<file path="src/rtl/sa_cache_ctrl.sv">
// Miss/replacement controller for the 4-way set-associative cache: hit completion,
// dirty-victim writeback, line refill, per-set tree pseudo-LRU and hit/miss statistics.
//
// state     | meaning
// ----------+--------------------------------------------------------------
// IDLE      | ready for a CPU access; latches we/index on accept
// LOOKUP    | evaluate tag compare, pick hit way or victim
// HIT       | complete a hit (write merges data, sets dirty)
// WB        | write back dirty victim line to memory
// REFILL    | fetch the missing line from memory
// UPDATE    | write refilled line and tag into the victim way
// DONE_MISS | complete the miss (write merges data, sets dirty)
module sa_cache_ctrl #(
  parameter int NUM_SETS = 16,
  parameter int INDEX_W  = 4,
  parameter int CNT_W    = 16
) (
  input  logic               clk,
  input  logic               rst,
  input  logic               i_req_valid,
  output logic               o_req_ready,
  input  logic               i_req_we,
  input  logic [INDEX_W-1:0] i_index,
  input  logic [3:0]         i_hit_way,
  input  logic [3:0]         i_valid_way,
  input  logic [3:0]         i_dirty_way,
  output logic [1:0]         o_way_sel,
  output logic               o_data_we,
  output logic               o_tag_we,
  output logic               o_dirty_set,
  output logic               o_mem_req,
  output logic               o_mem_we,
  input  logic               i_mem_resp,
  output logic               o_done,
  output logic               o_hit,
  output logic [CNT_W-1:0]   o_hit_cnt,
  output logic [CNT_W-1:0]   o_miss_cnt
);

  typedef enum logic [2:0] {
    S_IDLE, S_LOOKUP, S_HIT, S_WB, S_REFILL, S_UPDATE, S_DONE_MISS
  } state_t;

  state_t             state, state_nxt;
  logic               we_q;
  logic [INDEX_W-1:0] index_q;
  logic [1:0]         way_q;
  logic [2:0]         plru_q [NUM_SETS];
  logic [CNT_W-1:0]   hit_cnt, miss_cnt;

  logic [1:0] hit_idx, free_idx, plru_way, victim_way, lookup_way;
  logic       any_free;
  logic [2:0] plru_cur;

  // plru bit 0 = b0 (root), bit 1 = b1 (ways 0/1), bit 2 = b2 (ways 2/3)
  function automatic logic [2:0] plru_touch(input logic [2:0] cur, input logic [1:0] w);
    logic [2:0] r;
    r    = cur;
    r[0] = ~w[1];
    if (!w[1]) r[1] = (w == 2'd0);
    else       r[2] = (w == 2'd2);
    return r;
  endfunction

  always_comb begin
    hit_idx  = 2'd0;
    free_idx = 2'd0;
    any_free = 1'b0;
    for (int i = 3; i >= 0; i--) begin
      if (i_hit_way[i])    hit_idx  = 2'(i);
      if (!i_valid_way[i]) begin
        free_idx = 2'(i);
        any_free = 1'b1;
      end
    end
    plru_cur   = plru_q[index_q];
    plru_way   = plru_cur[0] ? (plru_cur[2] ? 2'd3 : 2'd2) : (plru_cur[1] ? 2'd1 : 2'd0);
    victim_way = any_free ? free_idx : plru_way;
    lookup_way = (|i_hit_way) ? hit_idx : victim_way;
  end

  always_ff @(posedge clk or negedge rst) begin
    if (!rst) state <= S_IDLE;
    else      state <= state_nxt;
  end

  always_comb begin
    state_nxt = state;
    case (state)
      S_IDLE:      if (i_req_valid) state_nxt = S_LOOKUP;
      S_LOOKUP: begin
        if (|i_hit_way)                   state_nxt = S_HIT;
        else if (i_dirty_way[victim_way]) state_nxt = S_WB;
        else                              state_nxt = S_REFILL;
      end
      S_HIT:       state_nxt = S_IDLE;
      S_WB:        if (i_mem_resp) state_nxt = S_REFILL;
      S_REFILL:    if (i_mem_resp) state_nxt = S_UPDATE;
      S_UPDATE:    state_nxt = S_DONE_MISS;
      S_DONE_MISS: state_nxt = S_IDLE;
      default:     state_nxt = S_IDLE;
    endcase
  end

  always_ff @(posedge clk or negedge rst) begin
    if (!rst) begin
      we_q     <= 1'b0;
      index_q  <= '0;
      way_q    <= 2'd0;
      hit_cnt  <= '0;
      miss_cnt <= '0;
      for (int s = 0; s < NUM_SETS; s++) plru_q[s] <= 3'b000;
    end else begin
      if (state == S_IDLE && i_req_valid) begin
        we_q    <= i_req_we;
        index_q <= i_index;
      end
      if (state == S_LOOKUP) way_q <= lookup_way;
      if (state == S_HIT || state == S_DONE_MISS)
        plru_q[index_q] <= plru_touch(plru_q[index_q], way_q);
      if (state == S_HIT && hit_cnt != '1)
        hit_cnt <= hit_cnt + CNT_W'(1);
      if (state == S_DONE_MISS && miss_cnt != '1)
        miss_cnt <= miss_cnt + CNT_W'(1);
    end
  end

  always_comb begin
    o_req_ready = 1'b0;
    o_way_sel   = 2'd0;
    o_data_we   = 1'b0;
    o_tag_we    = 1'b0;
    o_dirty_set = 1'b0;
    o_mem_req   = 1'b0;
    o_mem_we    = 1'b0;
    o_done      = 1'b0;
    o_hit       = 1'b0;
    case (state)
      S_IDLE:   o_req_ready = 1'b1;
      S_HIT: begin
        o_way_sel   = way_q;
        o_done      = 1'b1;
        o_hit       = 1'b1;
        o_data_we   = we_q;
        o_dirty_set = we_q;
      end
      S_WB: begin
        o_way_sel = way_q;
        o_mem_req = 1'b1;
        o_mem_we  = 1'b1;
      end
      S_REFILL: begin
        o_way_sel = way_q;
        o_mem_req = 1'b1;
      end
      S_UPDATE: begin
        o_way_sel = way_q;
        o_data_we = 1'b1;
        o_tag_we  = 1'b1;
      end
      S_DONE_MISS: begin
        o_way_sel   = way_q;
        o_done      = 1'b1;
        o_data_we   = we_q;
        o_dirty_set = we_q;
      end
      default: ;
    endcase
  end

  assign o_hit_cnt  = hit_cnt;
  assign o_miss_cnt = miss_cnt;

endmodule
</file>
<file path="config.mk">
export PLATFORM = asap7
export DESIGN_NAME = sa_cache_ctrl
export DESIGN_NICKNAME = d
export VERILOG_FILES = /design/src/rtl/sa_cache_ctrl.sv
export SDC_FILE = /design/constraint.sdc
export NUM_CORES = 1
export LEC_CHECK = 0
export BUFFER_PORTS_ARGS = -buffer_cell BUFx4_ASAP7_75t_R
export CELL_PAD_IN_SITES_DETAIL_PLACEMENT = 0
export CELL_PAD_IN_SITES_GLOBAL_PLACEMENT = 1
export CORE_MARGIN = 1
export CORE_UTILIZATION = 48
export CORNER = WC
export DETAILED_ROUTE_END_ITERATION = 7
export GPL_TIMING_DRIVEN = 0
export PLACE_DENSITY = 0.9
export SETUP_SLACK_MARGIN = 10.0
export SYNTH_ARGS = -nofsm -noshare
export SYNTH_HDL_FRONTEND = slang
export SYNTH_SLANG_ARGS = --single-unit
</file>
<file path="constraint.sdc">
# times in ps, capacitances in fF
create_clock -name clk -period 695 [get_ports clk]
set_input_delay 139 -clock clk [delete_from_list [all_inputs] [get_ports clk]]
set_output_delay 139 -clock clk [all_outputs]
set_load 0.5 [all_outputs]
</file>
==> summary.md, run 1 <==
| Metric | Value |
|---|---|
| Status | complete, no violations |
| Seq/Total Area, Yosys | 46.3% |
| Core region area | between 100 and 150 µm² |
| Hold WC Path Type | in2async |
| Dpl ws | about 100 ps |
| Number of global-route vias before repair | 5001 |
| DRT Wirelength | between 1000 and 1500 µm |
| GR peak layer | M2 |
| Worst Path Required | ~760 ps |
| CTS Buf Count | 9 |
| Critical-path cell list | INVx1 > BUFx2 > AND2x2 > AO32x1 > OA21x2 > OA21x2 > OR5x1 > AOI22x1 > OA21x2 |
| Slowest stage cell on the critical path | DFFASRHQNx1 |
| CP Depth | 9 |
| Type of origin of the critical path | register |
| M2 usage | between 10% and 20% |
| Post-CTS Hold Fix Bufs | 0 |
| FILL cells | between 800 and 900 |
| Port buffer count | between 60 and 70 |
| Net Sw Frac | 38.1% |
| Num rows | 45 |
| Top Ports | 63 |
| First-pass GRT wire length | around 2400 µm |
| Power Internal | approximately 350 µW |
| Final WS setup | roughly 91 ps |
| Residual DRC | 0 |
| Area occupied by multi-input gates | between 30 and 40 µm² |
| CTS root buffer | BUFx4 |
| M4 WL | between 100 and 150 µm |
| Cell Area, Synth | between 70 and 80 µm² |
| Yosys warns | 1 |
| Chip Width | 14.4 µm |
| Final GP Congestion | 0.523 |
| Netlist cell types | 35 |
| Reg2reg setup slack | approximately 91 ps |
| Fin crit period | 604 ps |
| Die area | 207 µm² |
| Comb power frac | between 50% and 60% |
| Routed len/inst | ~1.8 µm |
| CP max FO | 10 |
| Pre-Repair DR Iteration Count | 4 |
| Bufs on Longest Clock Path | 2 |
| Max-slew violations | 0 |
| Clk pwr share | roughly 14% |
| Setup Skew | roughly 7.5 ps |
| Critical path's largest stage delay | between 100 and 150 ps |
| Worst R2R Path Depth | 9 |
| Gate Count Post-Synth | ~530 |
| M3 usage | between 15 and 20% |
| Setup Viol. Count Final | 0 |
| Period utilisation layout | just under 90% |
| Sink Count | 90 |
| Fraction of layout cells with a size suffix above 1 | around 32% |
| Final hold slack | about 47 ps |
| Area Growth Syn to Fin | 21.0% |
| M3 wire length | about 720 µm |
| Post-synth ARST share | 100% |
| M2 wire length | around 550 µm |
| Grt ovf | 0 |
| Via density | between 6 and 7 |
| Initial Utilization | between 40% and 50% |
| Gr usage total | under 10% |
| Initial drt markers | between 100 and 150 |
| Worst-Margin Slew | 113 ps |
| Net count, final | around 710 |
| Switch Pwr | approximately 210 µW |
| Most used flip-flop cell after synthesis | DFFASRHQNx1 |
| Vias | a little over 5000 |
| Delay-heaviest family, CP | compound AO/OA/AOI/OAI gates |
| Diode count | 0 |
| H-Tree Depth | 3 |
| Largest net degree at the start of global routing | 91 |
| Flops & latches, synth | 90 |
| Peak VDD IR | approximately 1800 µV |
| Sequential power share | 33.7% |
| Max-capacitance violation count | 0 |
| Die H | between 10 and 15 µm |
| CP most frequent cell | OA21x2 |
| Setup Fix Bufs, Post-CTS | 0 |
| HPWL after DPL | approximately 1100 µm |
| # resized after CTS | 0 |
| GR Util M4 | under 10% |
| Setup CP Type | reg2reg |
| Tot Pwr | 564 µW |
| Clk Latency, worst-skew pair | around 96 ps |
| Antenna Nets Post-Route | 0 |
| Setup TNS | 0 ps |
| Power Density | 6330 mW/mm² |
| Mean Syn Cell Area | 0.139 µm² |
| Crit end category | register |
| Buf/Inv on CP | 2 |
| Final Util | between 50% and 60% |
| Clk pin slew, worst setup/hold paths | 40 ps |
| Arrival time worst endpoint | about 670 ps |
| Sequential cell area | about 34 µm² |
| Hold Fails Final Rpt | 0 |
| LEAKAGE | 950 nW |
| Highest Clock Rate | 1660 MHz |
| CTS tree | done |
| Unrepaired setup endpoints after global routing | no |
| Slew Limit Headroom | roughly two thirds |
-- final timing paths --
check | end | startpoint
worst min-delay path | plru_q[12] | rst
worst min register to register | o_hit_cnt[15] | o_hit_cnt[15]
worst max register to register | state[1] | index_q[0]
worst max-delay path | state[1] | index_q[0]
min in group clk | index_q[3] | i_index[3]
max in group asynchronous | o_hit_cnt[5] | rst
-- final cells by class --
cell class,instances,share of cell area [%]
Tap cell,90,2.95
Tie cell,90,4.42
Timing Repair Buffer,64,7.82
Clock buffer,15,2.19
Inverter,80,3.96
Sequential cell,90,38.3
Multi-Input combinational cell,337,38.3
Buffer,21,2.09
-- through the flow --
step                cell area (µm²)  std cells
global placement               86.5        770
floorplan                      77.5        618
detailed placement             86.5        770
finish                         89.1        787
CTS                            88.4        785
global route                   89.1        787
-- cells by family (layout without fill, tap and decap cells) --
| logic type | Yosys count | count (layout) | share of synthesized area, % |
|---|---|---|---|
| and+or+nand+nor | 188 | 188 | 23.1 |
| AOI/OAI and AO/OA | 126 | 126 | 18.1 |
| buffers and inverters | 101 | 180 | 7.33 |
| DFF | 90 | 90 | 46.3 |
| xor gates and xnor gates | 23 | 23 | 5.09 |
| other | 1 | 90 | 0.0594 |
-- layer usage --
layer / part of all wire, % / vias up
M1: - / 1956
M3: 50 / 300
M5: 3.9 / 0
M7: 0 / -
M2: 38 / 2841
M6: 0 / 0
M4: 8.2 / 60
-- registers in the layout, indices dropped and copies added (netlist names) --
register and cells:
plru_q 48, o_hit_cnt 16, o_miss_cnt 16, index_q 4
state 3, way_q 2, we_q 1
-- layout by cell type, fill, tap and decap left out, types with 11 or more instances in the layout --
master,instances
NAND2x1,65
DFFASRHQNx1,90
TIEHIx1,90
AO21x1,40
OR4x1,11
OA21x2,38
XNOR2x2,19
OR2x2,12
OA211x2,23
BUFx2,17
OR3x1,21
AND2x2,23
NOR2x1,34
AND3x1,15
INVx1,78
OAI21x1,11
BUFx4,71
-- synthesized netlist by cell type, types with 3 or more instances --
| cell | number | area (µm²) |
|---|---|---|
| NOR2x1 | 34 | 2.97 |
| BUFx2 | 16 | 1.17 |
| OR2x2 | 12 | 1.05 |
| XNOR2x2 | 19 | 3.05 |
| OA33x2 | 4 | 0.583 |
| DFFASRHQNx1 | 90 | 34.1 |
| OAI21x1 | 11 | 1.28 |
| OR4x1 | 11 | 1.12 |
| OA211x2 | 23 | 2.68 |
| INVx1 | 78 | 3.41 |
| AOI21x1 | 3 | 0.350 |
| AND3x1 | 15 | 1.31 |
| AND2x2 | 23 | 2.01 |
| OR3x1 | 21 | 1.84 |
| OA21x2 | 38 | 3.88 |
| NAND2x1 | 65 | 5.69 |
| XNOR2x1 | 4 | 0.700 |
| AO21x1 | 40 | 3.50 |
-- power groups by stage --
stage	registers, mW	logic (mW)	clock network (mW)
floorplan	0.187	0.237	0
global placement	0.192	0.290	0
detailed placement	0.193	0.292	0
CTS	0.190	0.294	0.0802
global route	0.193	0.309	0.0834
finish	0.190	0.294	0.0794
-- worst reg2reg max path: stages (launching register included) --
cell and delay (ps):
DFFASRHQNx1 136, INVx1 33, BUFx2 53, AND2x2 41, AO32x1 57, OA21x2 45
OA21x2 40, OR5x1 83, AOI22x1 43, OA21x2 45
Power figures use the tool's default switching activity.
==> inputs of run 2 (changes only) <==
--- a/config.mk
+++ b/config.mk
@@ -6,14 +6,15 @@
 export NUM_CORES = 1
 export LEC_CHECK = 0
 export BUFFER_PORTS_ARGS = -buffer_cell BUFx4_ASAP7_75t_R
+export CAP_MARGIN = 0
 export CELL_PAD_IN_SITES_DETAIL_PLACEMENT = 0
 export CELL_PAD_IN_SITES_GLOBAL_PLACEMENT = 1
 export CORE_MARGIN = 1
-export CORE_UTILIZATION = 48
+export CORE_UTILIZATION = 45
 export CORNER = WC
 export DETAILED_ROUTE_END_ITERATION = 7
 export GPL_TIMING_DRIVEN = 0
-export PLACE_DENSITY = 0.9
+export PLACE_DENSITY = 0.79
 export SETUP_SLACK_MARGIN = 10.0
 export SYNTH_ARGS = -nofsm -noshare
 export SYNTH_HDL_FRONTEND = slang
==> summary.md, run 2 (synthesis gave the netlist of run 1 again) <==
| Metric | Value |
|---|---|
| Vias | 5212 (was 5157) |
| Setup Fix Bufs, Post-CTS | 0 (unchanged) |
| First-pass GRT wire length | 2390 µm (was 2370 µm) |
| Top reg by flops | plru_q (unchanged) |
| Setup Skew | 6.84 ps (was 7.53 ps) |
| M3 usage | 17.2% (was 18.0%) |
| Arrival time worst endpoint | 676 ps (was 671 ps) |
| Max-capacitance violation count | 0 (unchanged) |
| Highest Clock Rate | 1640 MHz (was 1660 MHz) |
| Final WS setup | 86.4 ps (was 91.4 ps) |
| Fraction of layout cells with a size suffix above 1 | 32.4% (was 32.3%) |
| Die H | 14.8 µm (was 14.4 µm) |
| Number of global-route vias before repair | 4869 (was 5001) |
| Net Sw Frac | 39.5% (was 38.1%) |
| Gr usage total | 8.76% (was 8.82%) |
| Num rows | 47 (was 45) |
| LEAKAGE | 944 nW (was 950 nW) |
| Top Ports | 63 (unchanged) |
| Initial Utilization | 45.5% (was 49.2%) |
| GR Util M4 | 2.36% (was 2.27%) |
| DRT Wirelength | 1500 µm (was 1450 µm) |
| Unrepaired setup endpoints after global routing | no (unchanged) |
| Fin crit period | 609 ps (was 604 ps) |
| Peak VDD IR | 1910 µV (was 1840 µV) |
| CTS root buffer | BUFx4 (unchanged) |
| Initial drt markers | 124 (was 103) |
| GR peak layer | M2 (unchanged) |
| Pre-Repair DR Iteration Count | 4 (unchanged) |
| Period utilisation layout | 87.6% (was 86.8%) |
| Number of flip-flops in the largest register | 48 (unchanged) |
| Final Util | 55.0% (was 59.6%) |
| Die area | 219 µm² (was 207 µm²) |
| Worst Path Required | 763 ps (was 762 ps) |
| Area Growth Syn to Fin | 20.8% (was 21.0%) |
| Post-CTS Hold Fix Bufs | 0 (unchanged) |
| Residual DRC | 0 (unchanged) |
| H-Tree Depth | 3 (unchanged) |
| Switch Pwr | 220 µW (was 214 µW) |
| CTS tree | done (unchanged) |
| # resized after CTS | 0 (unchanged) |
| CTS Buf Count | 9 (unchanged) |
| Setup CP Type | reg2reg (unchanged) |
| FILL cells | 875 (was 808) |
| Setup TNS | 0 ps (unchanged) |
| Clk pwr share | 12.8% (was 14.1%) |
| Comb power frac | 53.2% (was 52.2%) |
| Commonest non-fill, non-tap cells in the layout | 90 x DFFASRHQNx1, 90 x TIEHIx1, 78 x INVx1 (unchanged) |
| Antenna Nets Post-Route | 0 (unchanged) |
| Crit end category | register (unchanged) |
| Port buffer count | 62 (unchanged) |
| Type of origin of the critical path | register (unchanged) |
| Grt ovf | 0 (unchanged) |
| Status | complete, no violations (unchanged) |
| CP max FO | 10 (unchanged) |
| Hold Fails Final Rpt | 0 (unchanged) |
| Dpl ws | 100 ps (was 105 ps) |
| Hold WC Path Type | in2async (unchanged) |
| Diode count | 0 (unchanged) |
| Chip Width | 14.8 µm (was 14.4 µm) |
| Worst-Margin Slew | 123 ps (was 113 ps) |
| Sequential power share | 34.0% (was 33.7%) |
| HPWL after DPL | 1110 µm (was 1060 µm) |
| Power Density | 6260 mW/mm² (was 6330 mW/mm²) |
| Via density | 6.58 (was 6.55) |
| Core region area | 162 µm² (was 150 µm²) |
| Setup Viol. Count Final | 0 (unchanged) |
| Sink Count | 90 (unchanged) |
| Slew Limit Headroom | 61.5% (was 64.7%) |
| Max-slew violations | 0 (unchanged) |
| Final GP Congestion | 0.564 (was 0.523) |
| Clk Latency, worst-skew pair | 96 ps (about the same) |
| Bufs on Longest Clock Path | 2 (unchanged) |
| Net count, final | 714 (unchanged) |
| Power Internal | 336 µW (was 348 µW) |
| Clk pin slew, worst setup/hold paths | 42 ps (was 40 ps) |
| Largest net degree at the start of global routing | 41 (was 91) |
| Routed len/inst | 1.89 µm (was 1.84 µm) |
| M2 usage | 19.9% (was 19.5%) |
[run 2: cell types whose count changed in the layout (fill, tap and decap cells not counted), sizes merged]
cell,change
BUF,-4
INV,+5
[run 2: power groups by stage]
stage | clock [mW] | sequential (mW) | combinational (mW)
after global placement | 0 | 0.192 | 0.292
after global routing | 0.0758 | 0.192 | 0.312
final | 0.0712 | 0.190 | 0.296
after floorplan | 0 | 0.187 | 0.237
after CTS | 0.0726 | 0.190 | 0.296
after detailed placement | 0 | 0.193 | 0.295
[run 2: cell type report]
cell class                 instances  area, µm²  area share (%)
tie                               90       3.94            4.42
clock inverter                     5      0.452           0.508
clock buffer                      11       1.27            1.43
timing repair buffer              64       6.97            7.83
multi-input combinational        337       34.1            38.3
inverter                          80       3.53            3.97
tap                               94       2.74            3.08
buffer                            21       1.87            2.10
sequential                        90       34.1            38.3
[run 2: through the flow]
stage          hold slack (ps)  cell area [µm²]  cells  total power [mW]
3_3_place_gp              81.5             86.6    774             0.484
4_1_cts                   43.5             89.0    792             0.559
2_1_floorplan             78.3             77.5    618             0.424
3_5_place_dp              82.2             87.2    776             0.487
6_report                  46.0             89.0    792             0.557
5_1_grt                   39.1             89.0    792             0.580
[run 2: per-layer routing]
| metal | wire length (µm) | share of wire, % |
|---|---|---|
| M7 | 0 | 0 |
| M6 | 0 | 0 |
| M5 | 62 | 4.1 |
| M4 | 126 | 8.4 |
| M3 | 726 | 48 |
| M2 | 581 | 39 |
[run 2: final timing paths]
| path | startpoint | to | slack (ps) | cells after the start |
|---|---|---|---|---|
| max reg2reg | index_q[0] | state[0] | 86 | 9 |
| max in group asynchronous | rst | o_miss_cnt[3] | 496 | 3 |
| min | rst | index_q[1] | 46 | 1 |
| min reg2reg | o_hit_cnt[15] | o_hit_cnt[15] | 81 | 1 |
| max | index_q[0] | state[0] | 86 | 9 |
| min in group clk | i_hit_way[0] | way_q[1] | 78 | 3 |
[run 2: critical path, stage by stage, from the launching register on]
cell and delay (ps):
DFFASRHQNx1 140, INVx1 36, BUFx2 53, AND2x2 39
AO32x1 55, OA21x2 44, OA21x2 40, OR5x1 82
AOI22x1 43, OA21x2 45
==> inputs of run 3 (changes only) <==
--- a/config.mk
+++ b/config.mk
@@ -12,10 +12,12 @@
 export CORE_MARGIN = 1
 export CORE_UTILIZATION = 45
 export CORNER = WC
+export CTS_BUF_LIST = BUFx16f_ASAP7_75t_R
 export DETAILED_ROUTE_END_ITERATION = 7
 export GPL_TIMING_DRIVEN = 0
 export PLACE_DENSITY = 0.79
 export SETUP_SLACK_MARGIN = 10.0
+export SLEW_MARGIN = 15
 export SYNTH_ARGS = -nofsm -noshare
 export SYNTH_HDL_FRONTEND = slang
 export SYNTH_SLANG_ARGS = --single-unit
==> summary.md, run 3 (synthesis gave the netlist of run 1 again) <==
| Metric | Value |
|---|---|
| Status | complete, no violations (unchanged) |
| Worst R2R Path Depth | 9 (unchanged) |
| Setup Skew | 5.16 ps (was 6.84 ps) |
| Die area | 219 µm² (unchanged) |
| Worst-Margin Slew | 126 ps (was 123 ps) |
| Area Growth Syn to Fin | 23.2% (was 20.8%) |
| Grt ovf | 0 (unchanged) |
| Largest net degree at the start of global routing | 42 (was 41) |
| Number of global-route vias before repair | 4842 (was 4869) |
| Fin crit period | 611 ps (was 609 ps) |
| Pre-Repair DR Iteration Count | 4 (unchanged) |
| Setup Viol. Count Final | 0 (unchanged) |
| Core region area | 162 µm² (unchanged) |
| FILL cells | 877 (was 875) |
| Period utilisation layout | 87.9% (was 87.6%) |
| Reg2reg setup slack | 84 ps (was 86 ps) |
| Power Density | 6730 mW/mm² (was 6260 mW/mm²) |
| CP max FO | 10 (unchanged) |
| CTS Buf Count | 9 (unchanged) |
| Arrival time worst endpoint | 644 ps (was 676 ps) |
| LEAKAGE | 988 nW (was 944 nW) |
| Hold WC Path Type | in2async (unchanged) |
| Peak VDD IR | 2170 µV (was 1910 µV) |
| Critical path's largest stage delay | 134 ps (was 140 ps) |
| Residual DRC | 0 (unchanged) |
| Die H | 14.8 µm (unchanged) |
| Vias | 5146 (was 5212) |
| Dpl ws | 99.2 ps (was 100 ps) |
| Clk Latency, worst-skew pair | 67 ps (was 96 ps) |
| Commonest non-fill, non-tap cells in the layout | 90 x DFFASRHQNx1, 90 x TIEHIx1, 78 x INVx1 (unchanged) |
| Hold Fails Final Rpt | 0 (unchanged) |
| Initial drt markers | 136 (was 124) |
| Slowest stage cell on the critical path | DFFASRHQNx1 (unchanged) |
| Unrepaired setup endpoints after global routing | no (unchanged) |
| Diode count | 0 (unchanged) |
| Final Util | 56.1% (was 55.0%) |
| Crit path from | index_q[0] (unchanged) |
| Slew Limit Headroom | 60.5% (was 61.5%) |
| Net Sw Frac | 37.3% (was 39.5%) |
| First-pass GRT wire length | 2400 µm (was 2390 µm) |
| DRT Wirelength | 1490 µm (was 1500 µm) |
| Max-capacitance violation count | 0 (unchanged) |
| Bufs on Longest Clock Path | 2 (unchanged) |
| Crit end category | register (unchanged) |
| Setup TNS | 0 ps (unchanged) |
| # resized after CTS | 0 (unchanged) |
| Num rows | 47 (unchanged) |
| Sink Count | 90 (unchanged) |
| Top Ports | 63 (unchanged) |
| Sequential power share | 31.3% (was 34.0%) |
| Critical Path End | state[0] (unchanged) |
| Port buffer count | 62 (unchanged) |
| Post-CTS Hold Fix Bufs | 0 (unchanged) |
| Gr usage total | 8.78% (was 8.76%) |
| Chip Width | 14.8 µm (unchanged) |
| Setup CP Type | reg2reg (unchanged) |
| Power Internal | 382 µW (was 336 µW) |
| Final GP Congestion | 0.564 (unchanged) |
| Clk pin slew, worst setup/hold paths | 17 ps (was 42 ps) |
| Max-slew violations | 0 (unchanged) |
| Fraction of layout cells with a size suffix above 1 | 32.4% (unchanged) |
| Critical-path cell list | INVx1 > BUFx2 > AND2x2 > AO32x1 > OA21x2 > OA21x2 > OR5x1 > AOI22x1 > OA21x2 (unchanged) |
| H-Tree Depth | 3 (unchanged) |
| Final WS setup | 84.3 ps (was 86.4 ps) |
| Net count, final | 714 (unchanged) |
| Setup Fix Bufs, Post-CTS | 0 (unchanged) |
| Clk pwr share | 20.2% (was 12.8%) |
| Highest Clock Rate | 1640 MHz (about the same) |
| Worst Path Required | 728 ps (was 763 ps) |
| Worst r2r src | index_q[0] (unchanged) |
| CP most frequent cell | OA21x2 (unchanged) |
| FF-to-FF End | state[0] (unchanged) |
| Antenna Nets Post-Route | 0 (unchanged) |
| Final hold slack | 76.7 ps (was 46.0 ps) |
| HPWL after DPL | 1110 µm (about the same) |
| Type of origin of the critical path | register (unchanged) |
| Switch Pwr | 228 µW (was 220 µW) |
| CTS tree | done (unchanged) |
| Number of flip-flops in the largest register | 48 (unchanged) |
| Top reg by flops | plru_q (unchanged) |
| Sequential cell area | 34.1 µm² (unchanged) |
| Initial Utilization | 45.5% (unchanged) |
| CTS root buffer | BUFx16f (was BUFx4) |
| Area occupied by multi-input gates | 34.1 µm² (unchanged) |
| Comb power frac | 48.5% (was 53.2%) |
| Tot Pwr | 610 µW (was 557 µW) |
| Routed len/inst | 1.88 µm (was 1.89 µm) |
| Via density | 6.50 (was 6.58) |
==> run 3: cell types whose count changed in the layout (fill, tap and decap cells not counted), sizes merged <==
cell,delta
INV,+2
BUF,-2
==> run 3: metal layers <==
layer / wire length [µm] / global-route usage, % / vias to the layer above
M1: - / - / 1956
M2: 571 / 20.3 / 2871
M3: 736 / 17.2 / 267
M4: 126 / 2.38 / 52
M5: 55 / 3.09 / 0
M6: 0 / 0 / 0
M7: 0 / 0 / -
==> run 3: final cells by class <==
type	count	area share [%]
flip-flops and latches	90	37.6
clock inverters	7	0.627
well taps	94	3.02
tie cells	90	4.34
repair buffers	64	7.70
inverters	80	3.89
plain buffers	21	2.06
clock buffers	9	3.18
multi-input cells	337	37.6
==> run 3: critical path: cells and delay by family, from the launching register on <==
family	cells	cell delay, ps
flops	1	134
buf+inv	2	90
compound gates	5	228
simple gates	2	122
==> run 3: power groups by stage <==
stage / sequential (mW) / clock [mW] / combinational, mW
3_5_place_dp: 0.192 / 0 / 0.295
3_3_place_gp: 0.192 / 0 / 0.292
5_1_grt: 0.194 / 0.129 / 0.312
2_1_floorplan: 0.187 / 0 / 0.237
4_1_cts: 0.191 / 0.125 / 0.296
6_report: 0.191 / 0.123 / 0.296
==> run 3: worst min path at each step <==
stage          slack [ps]            end  cells after the start           from
5_1_grt                75     index_q[1]                      1            rst
3_3_place_gp           82  o_hit_cnt[15]                      1  o_hit_cnt[15]
3_5_place_dp           82  o_hit_cnt[15]                      1  o_hit_cnt[15]
2_1_floorplan          78  o_hit_cnt[15]                      1  o_hit_cnt[15]
4_1_cts                76     index_q[1]                      1            rst
6_report               77     index_q[1]                      1            rst
==> run 3: metrics by stage <==
stage               std cells  area (µm²)
floorplan                 618        77.5
global placement          774        86.6
detailed placement        776        87.3
CTS                       792        90.7
global route              792        90.7
finish                    792        90.7
